<file path="src/rtl/ssd_pkg.sv">
// Shared seven-segment constants: active-low {Ca..Cg} glyphs, decode modes and scan phases.
package ssd_pkg;

    localparam logic [6:0] SEG_0     = 7'b0000001;
    localparam logic [6:0] SEG_1     = 7'b1001111;
    localparam logic [6:0] SEG_2     = 7'b0010010;
    localparam logic [6:0] SEG_3     = 7'b0000110;
    localparam logic [6:0] SEG_4     = 7'b1001100;
    localparam logic [6:0] SEG_5     = 7'b0100100;
    localparam logic [6:0] SEG_6     = 7'b0100000;
    localparam logic [6:0] SEG_7     = 7'b0001111;
    localparam logic [6:0] SEG_8     = 7'b0000000;
    localparam logic [6:0] SEG_9     = 7'b0000100;
    localparam logic [6:0] SEG_A     = 7'b0001000;
    localparam logic [6:0] SEG_B     = 7'b1100000;
    localparam logic [6:0] SEG_C     = 7'b0110001;
    localparam logic [6:0] SEG_D     = 7'b1000010;
    localparam logic [6:0] SEG_E     = 7'b0110000;
    localparam logic [6:0] SEG_F     = 7'b0111000;
    localparam logic [6:0] SEG_BLANK = 7'b1111111;
    localparam logic [6:0] SEG_ERR   = SEG_A;

    localparam logic MODE_HEX    = 1'b0;
    localparam logic MODE_ONEHOT = 1'b1;

    typedef enum logic {
        PH_BLANK = 1'b0,
        PH_SHOW  = 1'b1
    } phase_e;

    function automatic logic [6:0] hex_glyph(input logic [3:0] nib);
        case (nib)
            4'h0: hex_glyph = SEG_0;
            4'h1: hex_glyph = SEG_1;
            4'h2: hex_glyph = SEG_2;
            4'h3: hex_glyph = SEG_3;
            4'h4: hex_glyph = SEG_4;
            4'h5: hex_glyph = SEG_5;
            4'h6: hex_glyph = SEG_6;
            4'h7: hex_glyph = SEG_7;
            4'h8: hex_glyph = SEG_8;
            4'h9: hex_glyph = SEG_9;
            4'hA: hex_glyph = SEG_A;
            4'hB: hex_glyph = SEG_B;
            4'hC: hex_glyph = SEG_C;
            4'hD: hex_glyph = SEG_D;
            4'hE: hex_glyph = SEG_E;
            default: hex_glyph = SEG_F;
        endcase
    endfunction

endpackage

</file>
<file path="src/rtl/ssd_scan_driver_decode.sv">
// Combinational glyph decode: hex on the low nibble, or one-hot bit position -> digit p+1.
module ssd_decode
    import ssd_pkg::*;
(
    input  logic [7:0] data_i,
    input  logic       mode_i,
    output logic [6:0] seg_n_o
);

    always_comb begin
        seg_n_o = SEG_ERR;
        if (mode_i == MODE_HEX) begin
            seg_n_o = hex_glyph(data_i[3:0]);
        end else if (data_i == 8'h00) begin
            seg_n_o = SEG_0;
        end else begin
            for (int p = 0; p < 8; p++) begin
                if (data_i == (8'h01 << p)) seg_n_o = hex_glyph(4'(p + 1));
            end
        end
    end

endmodule

</file>
<file path="src/rtl/ssd_scan_driver.sv">
// Multiplexed common-anode display scanner with blanking interval and frame-aligned double buffering.
module ssd_scan_driver
    import ssd_pkg::*;
#(
    parameter int NUM_DIGITS   = 8,
    parameter int SCAN_DIV     = 100000,
    parameter int BLANK_CYCLES = 1000
) (
    input  logic                    clk,
    input  logic                    Reset_n,
    input  logic                    load,
    input  logic [8*NUM_DIGITS-1:0] digit_data,
    input  logic [NUM_DIGITS-1:0]   digit_mode,
    input  logic [NUM_DIGITS-1:0]   digit_en,
    input  logic [NUM_DIGITS-1:0]   digit_dp,
    output logic [NUM_DIGITS-1:0]   an_n,
    output logic [6:0]              seg_n,
    output logic                    dp_n,
    output logic                    update_pending,
    output logic                    frame_done
);

    localparam int CW = $clog2(SCAN_DIV);
    localparam int IW = (NUM_DIGITS > 1) ? $clog2(NUM_DIGITS) : 1;
    localparam logic [CW-1:0] CNT_LAST  = CW'(SCAN_DIV - 1);
    localparam logic [CW-1:0] BLANK_END = CW'(BLANK_CYCLES);
    localparam logic [IW-1:0] IDX_LAST  = IW'(NUM_DIGITS - 1);

    typedef struct packed {
        logic [NUM_DIGITS-1:0][7:0] data;
        logic [NUM_DIGITS-1:0]      mode;
        logic [NUM_DIGITS-1:0]      en;
        logic [NUM_DIGITS-1:0]      dp;
    } buf_t;

    logic [CW-1:0]         cnt_q, cnt_d;
    logic [IW-1:0]         idx_q, idx_d;
    phase_e                phase_q, phase_d;
    buf_t                  shadow_q, shadow_d, disp_q, disp_d;
    logic                  pending_q, pending_d, apply;
    logic [NUM_DIGITS-1:0] an_q, an_d;
    logic [6:0]            seg_q, seg_d, dec_seg;
    logic                  dp_q, dp_d, fdone_q, fdone_d;

    always_ff @(posedge clk) begin
        if (!Reset_n) begin
            cnt_q     <= '0;
            idx_q     <= '0;
            phase_q   <= PH_BLANK;
            shadow_q  <= '0;
            disp_q    <= '0;
            pending_q <= 1'b0;
            an_q      <= '1;
            seg_q     <= SEG_BLANK;
            dp_q      <= 1'b1;
            fdone_q   <= 1'b0;
        end else begin
            cnt_q     <= cnt_d;
            idx_q     <= idx_d;
            phase_q   <= phase_d;
            shadow_q  <= shadow_d;
            disp_q    <= disp_d;
            pending_q <= pending_d;
            an_q      <= an_d;
            seg_q     <= seg_d;
            dp_q      <= dp_d;
            fdone_q   <= fdone_d;
        end
    end

    always_comb begin
        cnt_d   = cnt_q + 1'b1;
        idx_d   = idx_q;
        phase_d = phase_q;
        if (cnt_q == CNT_LAST) begin
            cnt_d = '0;
            idx_d = (idx_q == IDX_LAST) ? '0 : idx_q + 1'b1;
        end
        case (phase_q)
            PH_BLANK: if (cnt_d == BLANK_END) phase_d = PH_SHOW;
            PH_SHOW:  if (cnt_d == '0)        phase_d = PH_BLANK;
            default:  phase_d = PH_BLANK;
        endcase
        // A load coinciding with the apply point lands in shadow while the old shadow is shown.
        apply     = (idx_q == '0) && (cnt_q == '0);
        shadow_d  = load ? buf_t'({digit_data, digit_mode, digit_en, digit_dp}) : shadow_q;
        disp_d    = (apply && pending_q) ? shadow_q : disp_q;
        pending_d = load | (pending_q & ~apply);
    end

    ssd_decode u_decode (
        .data_i  (disp_d.data[idx_d]),
        .mode_i  (disp_d.mode[idx_d]),
        .seg_n_o (dec_seg)
    );

    // Output registers are loaded from next state so they line up with cnt/idx in the same cycle.
    always_comb begin
        an_d    = '1;
        seg_d   = SEG_BLANK;
        dp_d    = 1'b1;
        fdone_d = (idx_d == IDX_LAST) && (cnt_d == CNT_LAST);
        if (phase_d == PH_SHOW && disp_d.en[idx_d]) begin
            an_d[idx_d] = 1'b0;
            seg_d       = dec_seg;
            dp_d        = ~disp_d.dp[idx_d];
        end
    end

    assign an_n           = an_q;
    assign seg_n          = seg_q;
    assign dp_n           = dp_q;
    assign frame_done     = fdone_q;
    assign update_pending = pending_q;

endmodule

</file>
<file path="config.mk">
export PLATFORM = asap7
export DESIGN_NAME = ssd_scan_driver
export DESIGN_NICKNAME = d
export VERILOG_FILES = /design/src/rtl/ssd_pkg.sv /design/src/rtl/ssd_scan_driver_decode.sv /design/src/rtl/ssd_scan_driver.sv
export SDC_FILE = /design/constraint.sdc
export NUM_CORES = 1
export LEC_CHECK = 0
export BUFFER_PORTS_ARGS = -buffer_cell BUFx2_ASAP7_75t_R
export CAP_MARGIN = 20
export CORE_AREA = 1 1 18.2 18.4
export CORNER = BC
export DETAILED_ROUTE_END_ITERATION = 8
export DIE_AREA = 0 0 19.2 19.4
export PLACE_DENSITY = 0.7
export SKIP_LAST_GASP = 1
export SLEW_MARGIN = 20
export SYNTH_ARGS = -nofsm -noshare
export SYNTH_HDL_FRONTEND = slang
export SYNTH_SLANG_ARGS = --single-unit
</file>
<file path="constraint.sdc">
# times in ps, capacitances in fF
create_clock -name clk -period 570 [get_ports clk]
set_input_delay 114 -clock clk [delete_from_list [all_inputs] [get_ports clk]]
set_output_delay 114 -clock clk [all_outputs]
set_load 1 [all_outputs]
</file>
# ---- Word level (Yosys, flattened, before mapping)
# Memories as Yosys holds them, arrays and structs flattened.
# Cells that the tools add are included.
dict set report totals {
  output_inout_bits 18
  in_bits 91
  n_memories 1
  reg_bits 215
  romBits 112
}
# name depth word_bits rd rd_ports_with_merged_regs write_ports line_no
set memory_table {}
lappend memory_table {{(no name shown)} 16 7 1 0 0 ssd_pkg.sv:32} ;# case (nib)
dict set report classes {
  n_eq_ne 13
  mux 27
  n_reduce_logical 10
  n_lt_le_gt_ge 2
  n_addsub 2
  bitwise_logic 6
}
# cell n
set ops {}
lappend ops {{$mux W88} 1}
lappend ops {{$mux W7} 10}
lappend ops {{$eq A17 B17 Y1 const B} 2}
lappend ops {{$logic_not A17 Y1} 2}
lappend ops {{$bmux W8 S3} 1}
lappend ops {{$add A17 B1 Y17 const B} 1}
lappend ops {{$eq A17 B10 Y1 const B} 1}
lappend ops {{$mux W17} 1}
lappend ops {{$bmux W1 S3} 3}
lappend ops {{$eq A8 B1 Y1 const B} 1}
lappend ops {{$eq A8 B2 Y1 const B} 1}
lappend ops {{$eq A8 B3 Y1 const B} 1}
lappend ops {{$eq A8 B4 Y1 const B} 1}
lappend ops {{$eq A8 B5 Y1 const B} 1}
lappend ops {{$eq A8 B6 Y1 const B} 1}
lappend ops {{$eq A8 B7 Y1 const B} 1}
lappend ops {{$eq A8 B8 Y1 const B} 1}
lappend ops {{$logic_not A8 Y1} 1}
lappend ops {{$mux W8} 1}
lappend ops {{$not A8 Y8} 1}
lappend ops {{$eq A3 B3 Y1 const B} 2}
lappend ops {{$mux W1} 6}
lappend ops {{$mux W3} 2}
lappend ops {{$logic_and A1 B1 Y1} 5}
lappend ops {{other kinds (10)} 12}

# ---- Depth between registers and ports, before layout
# Gate-level depths: netlist (run 1).
dict set report depth {
  ltp_word 17
  mapped_depth 15
  mapped_depth_nobuf 11
}

# ---- Cells and area by module
# A second synthesis (run 1) with hierarchy kept.
dict set report unflattened {
  cells_unflattened 1089
  hier_area_um2 145.640
}
# module seq_area_each_um2 cells_per_inst n_inst area_each_um2
set modules_own_cells {}
lappend modules_own_cells {ssd_scan_driver 62.694 1016 1 138.175}
lappend modules_own_cells {ssd_decode 0.000 73 1 7.465}

# ---- Worst setup path before layout (run 1)
# Ideal clock, no wire load.
dict set report synth_timing {
  path_type {flip-flop to flip-flop}
  startpoint {reg cnt_q[1]}
  endpoint {reg seg_q[6] (netlist: seg_n[6])}
  slack_ps 184.3
  arrival_time_ps 370.6
  path_stages_with_launch 12
  setup_ps 15.1
  path_cell_list {DFFHQNx1 > OR5x1 > OR4x1 > OR3x2 > AND4x2 > OA211x2 > OR4x1 > OR4x1 > OR4x1 > OR3x1 > NAND3x1 > OA31x2}
}
dict set report synth_via {
  elab_chain_cells 17
}
# element line_no
set synth_lines {}
lappend synth_lines {{start: declaration} ssd_scan_driver.sv:36} ;# logic [CW-1:0] cnt_q, cnt_d;
lappend synth_lines {{start signal: assignment} ssd_scan_driver.sv:58} ;# cnt_q <= cnt_d;
lappend synth_lines {{$logic_not A17 Y1} ssd_scan_driver.sv:85} ;# apply = (idx_q == '0) && (cnt_q == '0);
lappend synth_lines {{$logic_and A1 B1 Y1} ssd_scan_driver.sv:85}
lappend synth_lines {{$logic_and A1 B1 Y1} ssd_scan_driver.sv:87} ;# disp_d = (apply && pending_q) ? shadow_q : disp_q;
lappend synth_lines {{$mux W88} ssd_scan_driver.sv:87}
lappend synth_lines {{$bmux W8 S3} ssd_scan_driver.sv:92} ;# .data_i (disp_d.data[idx_d]),
lappend synth_lines {{$mux W8 (implied by the code)} ssd_scan_driver.sv:92}
lappend synth_lines {{$eq A8 B1 Y1} ssd_scan_driver_decode.sv:18} ;# if (data_i == (8'h01 << p)) seg_n_o = hex_glyph(4'(p + 1));
lappend synth_lines {{$mux W7 (8 in series)} ssd_scan_driver_decode.sv:18}
lappend synth_lines {{$mux W7} ssd_scan_driver_decode.sv:14} ;# end else if (data_i == 8'h00) begin
lappend synth_lines {{$mux W7} ssd_scan_driver_decode.sv:12} ;# if (mode_i == MODE_HEX) begin
lappend synth_lines {{end signal: assignment} ssd_scan_driver.sv:65} ;# seg_q <= seg_d;
lappend synth_lines {{end: declaration} ssd_scan_driver.sv:42} ;# logic [6:0] seg_q, seg_d, dec_seg;
# Parallel ways exist; a longest one is shown, timed or not. The select of a mux whose other input is x is not followed.
# A chain may end at the register's enable or synchronous reset.

# ---- Final worst setup path (run 1)
# Same ends and word-level chain as after synthesis.

==> results of run 1 <==
area by class of cell:
class / instances / area [um^2] / area share
multi-input combinational: 725 / 74.2 / 0.460
clock buffer: 44 / 7.25 / 0.0449
clock inverter: 2 / 0.175 / 0.00108
inverter: 71 / 3.13 / 0.0194
sequential: 215 / 62.7 / 0.388
tap: 128 / 3.73 / 0.0231
timing repair buffer: 124 / 10.3 / 0.0636
worst min path at each step:
stage / from / endpoint / slack [ps] / cells after the start
finish: disp_q[48] / disp_q[48] / 44 / 2
global route: disp_q[53] / disp_q[53] / 45 / 2
CTS: disp_q[64] / disp_q[64] / 44 / 2
detailed placement: disp_q[18] / disp_q[18] / 43 / 2
global placement: disp_q[18] / disp_q[18] / 43 / 2
floorplan: disp_q[18] / disp_q[18] / 42 / 2
registers in the layout, summed over array words and instances, names as in the netlist:
signal / count
an_n: 8
cnt_q: 17
disp_q: 88
dp_n: 1
frame_done: 1
idx_q: 3
phase_q: 1
seg_n: 7
shadow_q: 88
update_pending: 1
routing by layer:
layer	global-route usage	routed length, um	up-vias
M1	-	-	3951
M6	0	0	0
M5	0.0186	81	0
M3	0.172	1320	497
M2	0.246	1270	5408
M7	0	0	-
M4	0.0261	274	86
power breakdown:
part / switching (mW) / internal [mW] / leakage [nW] / total (mW)
sequential: 0.0232 / 0.616 / 34.2 / 0.640
clock: 0.211 / 0.328 / 6.46 / 0.540
combinational: 0.111 / 0.109 / 66.6 / 0.221
logic make-up after synthesis:
kind of cell | share of synthesized area
XOR/XNOR | 0.0132
AO/OA/AOI/OAI | 0.190
buffers and inverters | 0.0613
adder cells (fa/ha/maj) | 0.000901
AND/OR/NAND/NOR | 0.304
flip-flops | 0.430
stage by stage:
step                hold slack [ps]  cells  total power [mW]  setup WS, ps
floorplan                      42.2   1089             0.841           184
global placement               43.1   1260             0.875           106
detailed placement             43.1   1262             0.875          98.0
CTS                            43.8   1308              1.40          98.5
global route                   44.7   1309              1.44          82.8
finish                         43.9   1309              1.40          89.7
worst max-delay path: stages, from the launching register on:
cell and delay [ps]:
DFFHQNx1 52, OR5x1 68, OR4x1 61, OR3x2 39, AND4x2 27, OA211x2 33
OR4x1 27, OR4x1 40, OR4x1 44, OR3x1 27, NAND3x1 15, OA31x2 24
layout by cell type, fill, tap and decap left out, drive strengths merged:
cell type    n
NOR3        13
OR3         32
AO32         8
OA22         3
BUF        168
AND3        66
AOI211       2
OA21        11
OA211      160
AND5         6
AOI21       10
DFFHQN     215
OR2         13
NOR2        25
XNOR2        6
XOR2         6
OAI21       14
INV         73
AO221        1
AO22         1
AO31         1
AOI22        1
OA31         1
OR4         21
NAND2      209
AO21        19
OAI22        6
AND4        16
MAJ          1
OR5          9
NAND3        9
AND2        55
==> flow_summary_export.csv, run 1 <==
group,metric,value,unit
die,fp.coreArea,297,um^2
logic_synthesis,synth-main-ff-cell,"DFFHQNx1",
critical_path,crit_type,"flop to flop",
job,cap_violations,0,
clock_network,post-cts-setup-buffers,0,
placed_design,placed_cell_area,154,um^2
routing,drtIter0Drc,416,
routing,wl_per_cell,2.25,um
logic_synthesis,ys_seq_area_frac,0.430,
die,initial_utilization,0.491,
logic_synthesis,synth_cell_types,37,
critical_path,r2r_start,"cnt_q[1]",
timing,rsz0062_at_grt,"no",
cells_and_area,diodes,0,
clock_network,clock_path_buffers,3,
routing,vias_per_cell,7.60,
power,leakage,107,nW
clock_network,cts_tree,"built",
logic_synthesis,synth-async-reset-ratio,0,
routing,ant_nets,0,
cells_and_area,nFillCells,1528,
clock_network,path_clk_slew,13,ps
critical_path,r2r-end,"seg_n[6]",
run_status,status,"finished, final reports clean",
timing,slew_violations,0,
logic_synthesis,ys_ff_latch,215,
timing,min_period_over_period,0.843,
cells_and_area,drive_gt1_frac,0.367,
grt,grt_pass1_wl,4600,um
power,p_per_area,8670,nW/um^2
logic_synthesis,synth_most_common_cell,"DFFHQNx1",
timing,setup_viol,0,
clock_network,cts_num_sinks,215,
min_path,min_path_type,"flop to flop",
cells_and_area,nets,1253,
die,rows,64,
logic_synthesis,yosysTopAreaCell,"DFFHQNx1",
routing,vias,9942,
die,die_h,19.4,um
critical_path,rr_worst_depth,11,
timing,skew,6.71,ps
timing,max_freq,2.08,GHz
timing,max-slew-margin-rel,0.397,
critical_path,r2r_slack,90,ps
placed_design,port_buffers,108,
logic_synthesis,ys_warn_count,1,
critical_path,crit_fanout,14,
logic_synthesis,synth_common_cells,"215 x DFFHQNx1, 209 x NAND2x1, 160 x OA211x2",
logic_synthesis,synthTopCellsByArea,"DFFHQNx1 43%, OA211x2 13%, NAND2x1 13%, AND3x1 4.0%, BUFx2 3.6%",
logic_synthesis,synth.avg_cell_area,0.134,um^2
clock_network,clockRootBuffer,"BUFx4",
clock_network,post_cts_resized,0,
clock_network,ctsHoldBuffers,0,
grt,grt_pass1_vias,8776,
die,pin_count,109,
timing,final_hold_viol_count,0,
die,die_area,372,um^2
routing,drc,0,
cells_and_area,stdcell_area,161,um^2
clock_network,htree_num_levels,1,
clock_network,cts_buffers,25,
cells_and_area,finalCoreUtilization,0.544,
critical_path,worstPathRequired,631,ps
routing,drt_pass1_iterations,4,
critical_path,cp-start-kind,"flop",
timing,fin_crit,480,ps
grt,grt.total_usage,0.0942,
critical_path,critPathCaptureType,"flop",
timing,tightestPinTransition,193,ps
logic_synthesis,synthCells,1089,
critical_path,cp-startpoint,"cnt_q[1]",
grt,grt_max_degree,178,
logic_synthesis,synth_area,146,um^2
power,vdd_drop_max,2.15,mV
clock_network,clock_latency,73,ps
timing,tns,0,ps
critical_path,endpoint,"seg_n[6]",
routing,drt_wl_total,2950,um
grt,overflow,0,
cells_and_area,syn_to_final_growth,10.8,%
die,die_x,19.2,um
placed_design,gp_congestion,0.591,
critical_path,worstPathArrival,541,ps
logic_synthesis,syn_nets,1180,
placed_design,hpwl,2090,um
logic_synthesis,synth_top_area_frac,0.430,
Note: power is estimated with default switching activity, not from simulation.
==> run 2: changes to the inputs <==
Clock period 570 ps to 460 ps, I/O delays scaled along.
==> run 2 against run 1 <==
Setup slack worse by 58 ps. Count of clock-buffer cells in the layout is 4 lower. Design area is 0.58% lower. Largest power group unchanged. Largest cell class unchanged. Power is 16% higher. Combinational power is 24% higher. Maximum frequency is 12% higher. Clock skew is 0.15 ps lower. Sequential power is 24% higher. Routed wire length is 0.71% higher. Core utilization is 0.31 points lower. Non-clock buffer count is 13 higher.
==> flow_summary_export.csv, run 2 (same netlist as run 1, synthesis figures left out) <==
group,metric,value,unit
run_status,status,"finished, final reports clean",
clock_network,cts_num_sinks,215,
placed_design,hpwl,2110,um
die,rows,64,
critical_path,critPathCaptureType,"flop",
routing,routed.top_layer,"M5",
die,initial_utilization,0.491,
timing,min_period_over_period,0.931,
timing,setup_slack,31.9,ps
routing,vias_per_cell,7.59,
grt,grt.total_usage,0.0950,
critical_path,worstPathRequired,524,ps
routing,drc,0,
routing,wl_per_cell,2.25,um
critical_path,crit_type,"flop to flop",
placed_design,pre_cts_ws,39.1,ps
clock_network,cts_buffers,25,
clock_network,clock_path_buffers,3,
cells_and_area,stdcell_area,160,um^2
cells_and_area,layout.cells.most_common,"DFFHQNx1",
critical_path,crit_fanout,21,
routing,wl_m4,278,um
job,cap_violations,0,
clock_network,path_clk_slew,13,ps
placed_design,gp_congestion,0.595,
clock_network,ctsHoldBuffers,0,
timing,final_hold_viol_count,0,
timing,skew,6.56,ps
cells_and_area,nFillCells,1534,
cells_and_area,drive_gt1_frac,0.372,
routing,drt_pass1_iterations,4,
timing,rsz0062_at_grt,"no",
grt,grt_pass1_vias,9108,
routing,ant_nets,0,
clock_network,post_cts_resized,0,
cells_and_area,syn_to_final_growth,10.2,%
routing,drt_wl_total,2970,um
power,vdd_drop_max,2.81,mV
power,leakage,107,nW
grt,grt_max_degree,171,
critical_path,worstPathArrival,493,ps
cells_and_area,diodes,0,
critical_path,crit_slowest_cell,"DFFHQNx1",
critical_path,path_cells,"AND4x1 -> AND3x1 -> AND5x2 -> BUFx6f -> BUFx3 -> NAND2x1 -> OA211x2 -> OR4x1 -> NOR2x1 -> XNOR2x2 -> OR3x1 -> NAND3x1 -> OA31x2",
timing,slew_violations,0,
clock_network,post-cts-setup-buffers,0,
timing,fin_crit,428,ps
grt,overflow,0,
cells_and_area,finalCoreUtilization,0.541,
grt,grt_pass1_wl,4680,um
die,fp.coreArea,297,um^2
min_path,min_path_type,"primary input to flop",
cells_and_area,largestRegisters,"disp_q (88), shadow_q (88), cnt_q (17)",
timing,max-slew-margin-rel,0.169,
cells_and_area,nets,1266,
die,die_h,19.4,um
timing,max_freq,2.34,GHz
clock_network,clock_latency,75,ps
placed_design,port_buffers,108,
clock_network,htree_num_levels,1,
cells_and_area,layout_common_cells,"215 x DFFHQNx1, 209 x NAND2x1, 160 x OA211x2, 117 x BUFx2, 70 x INVx1",
routing,vias,10007,
placed_design,placed_cell_area,155,um^2
routing,drtIter0Drc,398,
power,p_per_area,10100,nW/um^2
critical_path,slowest_delay,54,ps
die,die_x,19.2,um
critical_path,cp-start-kind,"flop",
clock_network,clockRootBuffer,"BUFx4",
timing,tns,0,ps
die,die_area,372,um^2
routing,routed-wl-m3,1320,um
timing,setup_viol,0,
timing,tightestPinTransition,266,ps
routing,m2Wirelength,1270,um
clock_network,cts_tree,"built",
die,pin_count,109,
==> run 2: worst paths after layout <==
kind	slack, ps	to	start	depth (start not counted)
setup / recovery	32	seg_n[6]	cnt_q[0]	13
hold / removal	37	shadow_q[9]	digit_en[1]	2
setup reg to reg	32	seg_n[6]	cnt_q[0]	13
hold reg to reg	44	disp_q[16]	disp_q[16]	2
==> run 2: critical path, delay by kind of cell, from the launching register on <==
family	cells	cell delay [ps]
simple gates	8	213
flops	1	54
buf+inv	2	53
compound gates	2	50
xor+xnor	1	32
==> run 2: per-stage QoR <==
stage                     hold slack [ps]  cells  total power, mW
after floorplan                      42.2   1089             1.04
after global placement               43.0   1276             1.08
after detailed placement             43.1   1276             1.08
after CTS                            34.2   1318             1.63
after global routing                 31.1   1318             1.67
final                                36.6   1318             1.63
==> run 2: per-layer routing <==
metal | GRT usage | vias to the layer above
M1 | - | 3973
M2 | 0.249 | 5349
M3 | 0.172 | 595
M4 | 0.0241 | 90
M5 | 0.0214 | 0
M6 | 0 | 0
M7 | 0 | -
==> run 2: final cells by class <==
class,count,area (um^2),share of cell area
Clock buffer,40,5.74,0.0358
Clock inverter,2,0.190,0.00118
Inverter,71,3.13,0.0195
Multi-Input combinational cell,725,74.2,0.462
Sequential cell,215,62.7,0.391
Tap cell,128,3.73,0.0233
Timing Repair Buffer,137,10.8,0.0674
==> run 2: report_power, final <==
group / total, mW / leakage [nW] / switching (mW) / internal, mW
clock: 0.559 / 4.92 / 0.249 / 0.310
combinational: 0.273 / 67.6 / 0.137 / 0.136
sequential: 0.794 / 34.2 / 0.0295 / 0.764
total: 1.63 / 107 / 0.416 / 1.21
==> run 3: changes to the inputs <==
Settings changed: CTS_BUF_LIST set to BUFx4_ASAP7_75t_R BUFx8_ASAP7_75t_R.
Clock period 460 ps to 526 ps, I/O delays scaled along.
==> run 3 against run 2 <==
Hold slack gained 7.1 ps. Largest power group unchanged. Design area decreased by 0.12%. Critical path type unchanged. Sequential share of layout area is essentially flat. Critical path depth is 1 lower. Largest cell class unchanged.
==> flow_summary_export.csv, run 3 (same netlist as run 1, synthesis figures left out) <==
group,metric,value,unit
clock_network,htree_num_levels,1,
die,pin_count,109,
timing,slew_violations,0,
cells_and_area,drive_gt1_frac,0.366,
min_path,min_path_cells,2,
critical_path,crit_slowest_cell,"AND5x2",
clock_network,cts_num_sinks,215,
critical_path,crit_fanout,23,
die,die_h,19.4,um
critical_path,cp-start-kind,"flop",
cells_and_area,layout_common_cells,"215 x DFFHQNx1, 209 x NAND2x1, 160 x OA211x2, 108 x BUFx2, 70 x INVx1",
grt,grt.total_usage,0.0930,
critical_path,path_cells,"AND4x1 -> AND3x1 -> AND5x2 -> BUFx6f -> NAND2x1 -> OA211x2 -> OR4x1 -> OR4x1 -> OR4x1 -> OR3x1 -> NAND3x1 -> OA31x2",
routing,drtIter0Drc,311,
cells_and_area,layout.cells.most_common,"DFFHQNx1",
power,p_per_area,8980,nW/um^2
clock_network,clock_path_buffers,3,
critical_path,rr_worst_depth,12,
routing,drt_wl_total,2950,um
timing,tightestPinTransition,161,ps
power,finalPower,1.44,mW
clock_network,clockRootBuffer,"BUFx4",
timing,max_freq,2.23,GHz
timing,max-slew-margin-rel,0.497,
die,initial_utilization,0.491,
power,vdd_drop_max,2.08,mV
routing,vias,10018,
placed_design,hpwl,2080,um
timing,setup_viol,0,
grt,grt_pass1_vias,8691,
run_status,status,"finished, final reports clean",
timing,rsz0062_at_grt,"no",
die,die_x,19.2,um
clock_network,cts_buffers,25,
clock_network,ctsHoldBuffers,0,
routing,drc,0,
clock_network,clock_latency,71,ps
critical_path,slowest_delay,62,ps
timing,min_period_over_period,0.853,
critical_path,path_common_cell,"OR4x1",
clock_network,cts_tree,"built",
min_path,hold_end,"disp_q[69]",
timing,fin_crit,449,ps
routing,wl_per_cell,2.26,um
die,die_area,372,um^2
cells_and_area,nets,1254,
cells_and_area,syn_to_final_growth,10.0,%
clock_network,post_cts_resized,0,
critical_path,r2r-end,"seg_n[6]",
grt,grt_max_degree,178,
critical_path,worstPathRequired,587,ps
clock_network,path_clk_slew,12,ps
grt,overflow,0,
critical_path,r2r_slack,77,ps
critical_path,r2r_start,"cnt_q[16]",
critical_path,worstPathArrival,509,ps
critical_path,critPathCaptureType,"flop",
cells_and_area,largestRegisters,"disp_q (88), shadow_q (88), cnt_q (17)",
min_path,min_path_type,"flop to flop",
die,fp.coreArea,297,um^2
cells_and_area,finalCoreUtilization,0.540,
min_path,hold_start,"disp_q[69]",
placed_design,port_buffers,108,
placed_design,gp_congestion,0.579,
timing,skew,5.42,ps
power,leakage,106,nW
routing,drt_pass1_iterations,4,
routing,vias_per_cell,7.66,
clock_network,post-cts-setup-buffers,0,
job,cap_violations,0,
timing,final_hold_viol_count,0,
die,rows,64,
timing,tns,0,ps
critical_path,crit_type,"flop to flop",
cells_and_area,diodes,0,
routing,ant_nets,0,
grt,grt_pass1_wl,4520,um
[run 3: metrics by stage]
step           hold WS (ps)  cell area [um^2]  setup WS (ps)  instances
2_1_floorplan          42.2               146            140       1089
3_3_place_gp           43.0               153           87.7       1261
3_5_place_dp           43.1               154           84.2       1263
4_1_cts                43.7               160           85.2       1306
5_1_grt                44.4               160           69.9       1307
6_report               43.7               160           77.4       1307
[run 3: power by group]
group          switching, mW  total [mW]  internal, mW
clock network          0.214       0.509         0.294
logic                  0.120       0.237         0.117
registers             0.0257       0.694         0.668
total                  0.359        1.44          1.08
[run 3: worst max path at each step]
stage,cells past startpoint,start,to
2_1_floorplan,11,cnt_q[1],seg_n[6]
3_3_place_gp,12,cnt_q[16],seg_n[6]
3_5_place_dp,12,cnt_q[16],seg_n[6]
4_1_cts,12,cnt_q[16],seg_n[6]
5_1_grt,12,cnt_q[16],seg_n[6]
6_report,12,cnt_q[16],seg_n[6]
[run 3: critical path, delay by kind of cell, from the launching register on]
| family | cells | cell delay, ps |
|---|---|---|
| flops | 1 | 53 |
| compound gates | 2 | 51 |
| buf+inv | 1 | 32 |
| simple gates | 9 | 289 |
[run 3: cell type report]
class | instances | area [um^2]
fill | 1550 | 136
multi-input combinational | 725 | 74.2
sequential | 215 | 62.7
timing repair buffer | 125 | 10.3
clock buffer | 41 | 6.15
tap | 128 | 3.73
inverter | 71 | 3.13
clock inverter | 2 | 0.117
[run 3: routing by layer]
| metal | up-vias | GRT usage | routed length (um) |
|---|---|---|---|
| M3 | 562 | 0.164 | 1290 |
| M4 | 77 | 0.0220 | 278 |
| M7 | - | 0 | 0 |
| M2 | 5429 | 0.251 | 1300 |
| M6 | 0 | 0 | 0 |
| M1 | 3950 | - | - |
| M5 | 0 | 0.0196 | 81 |
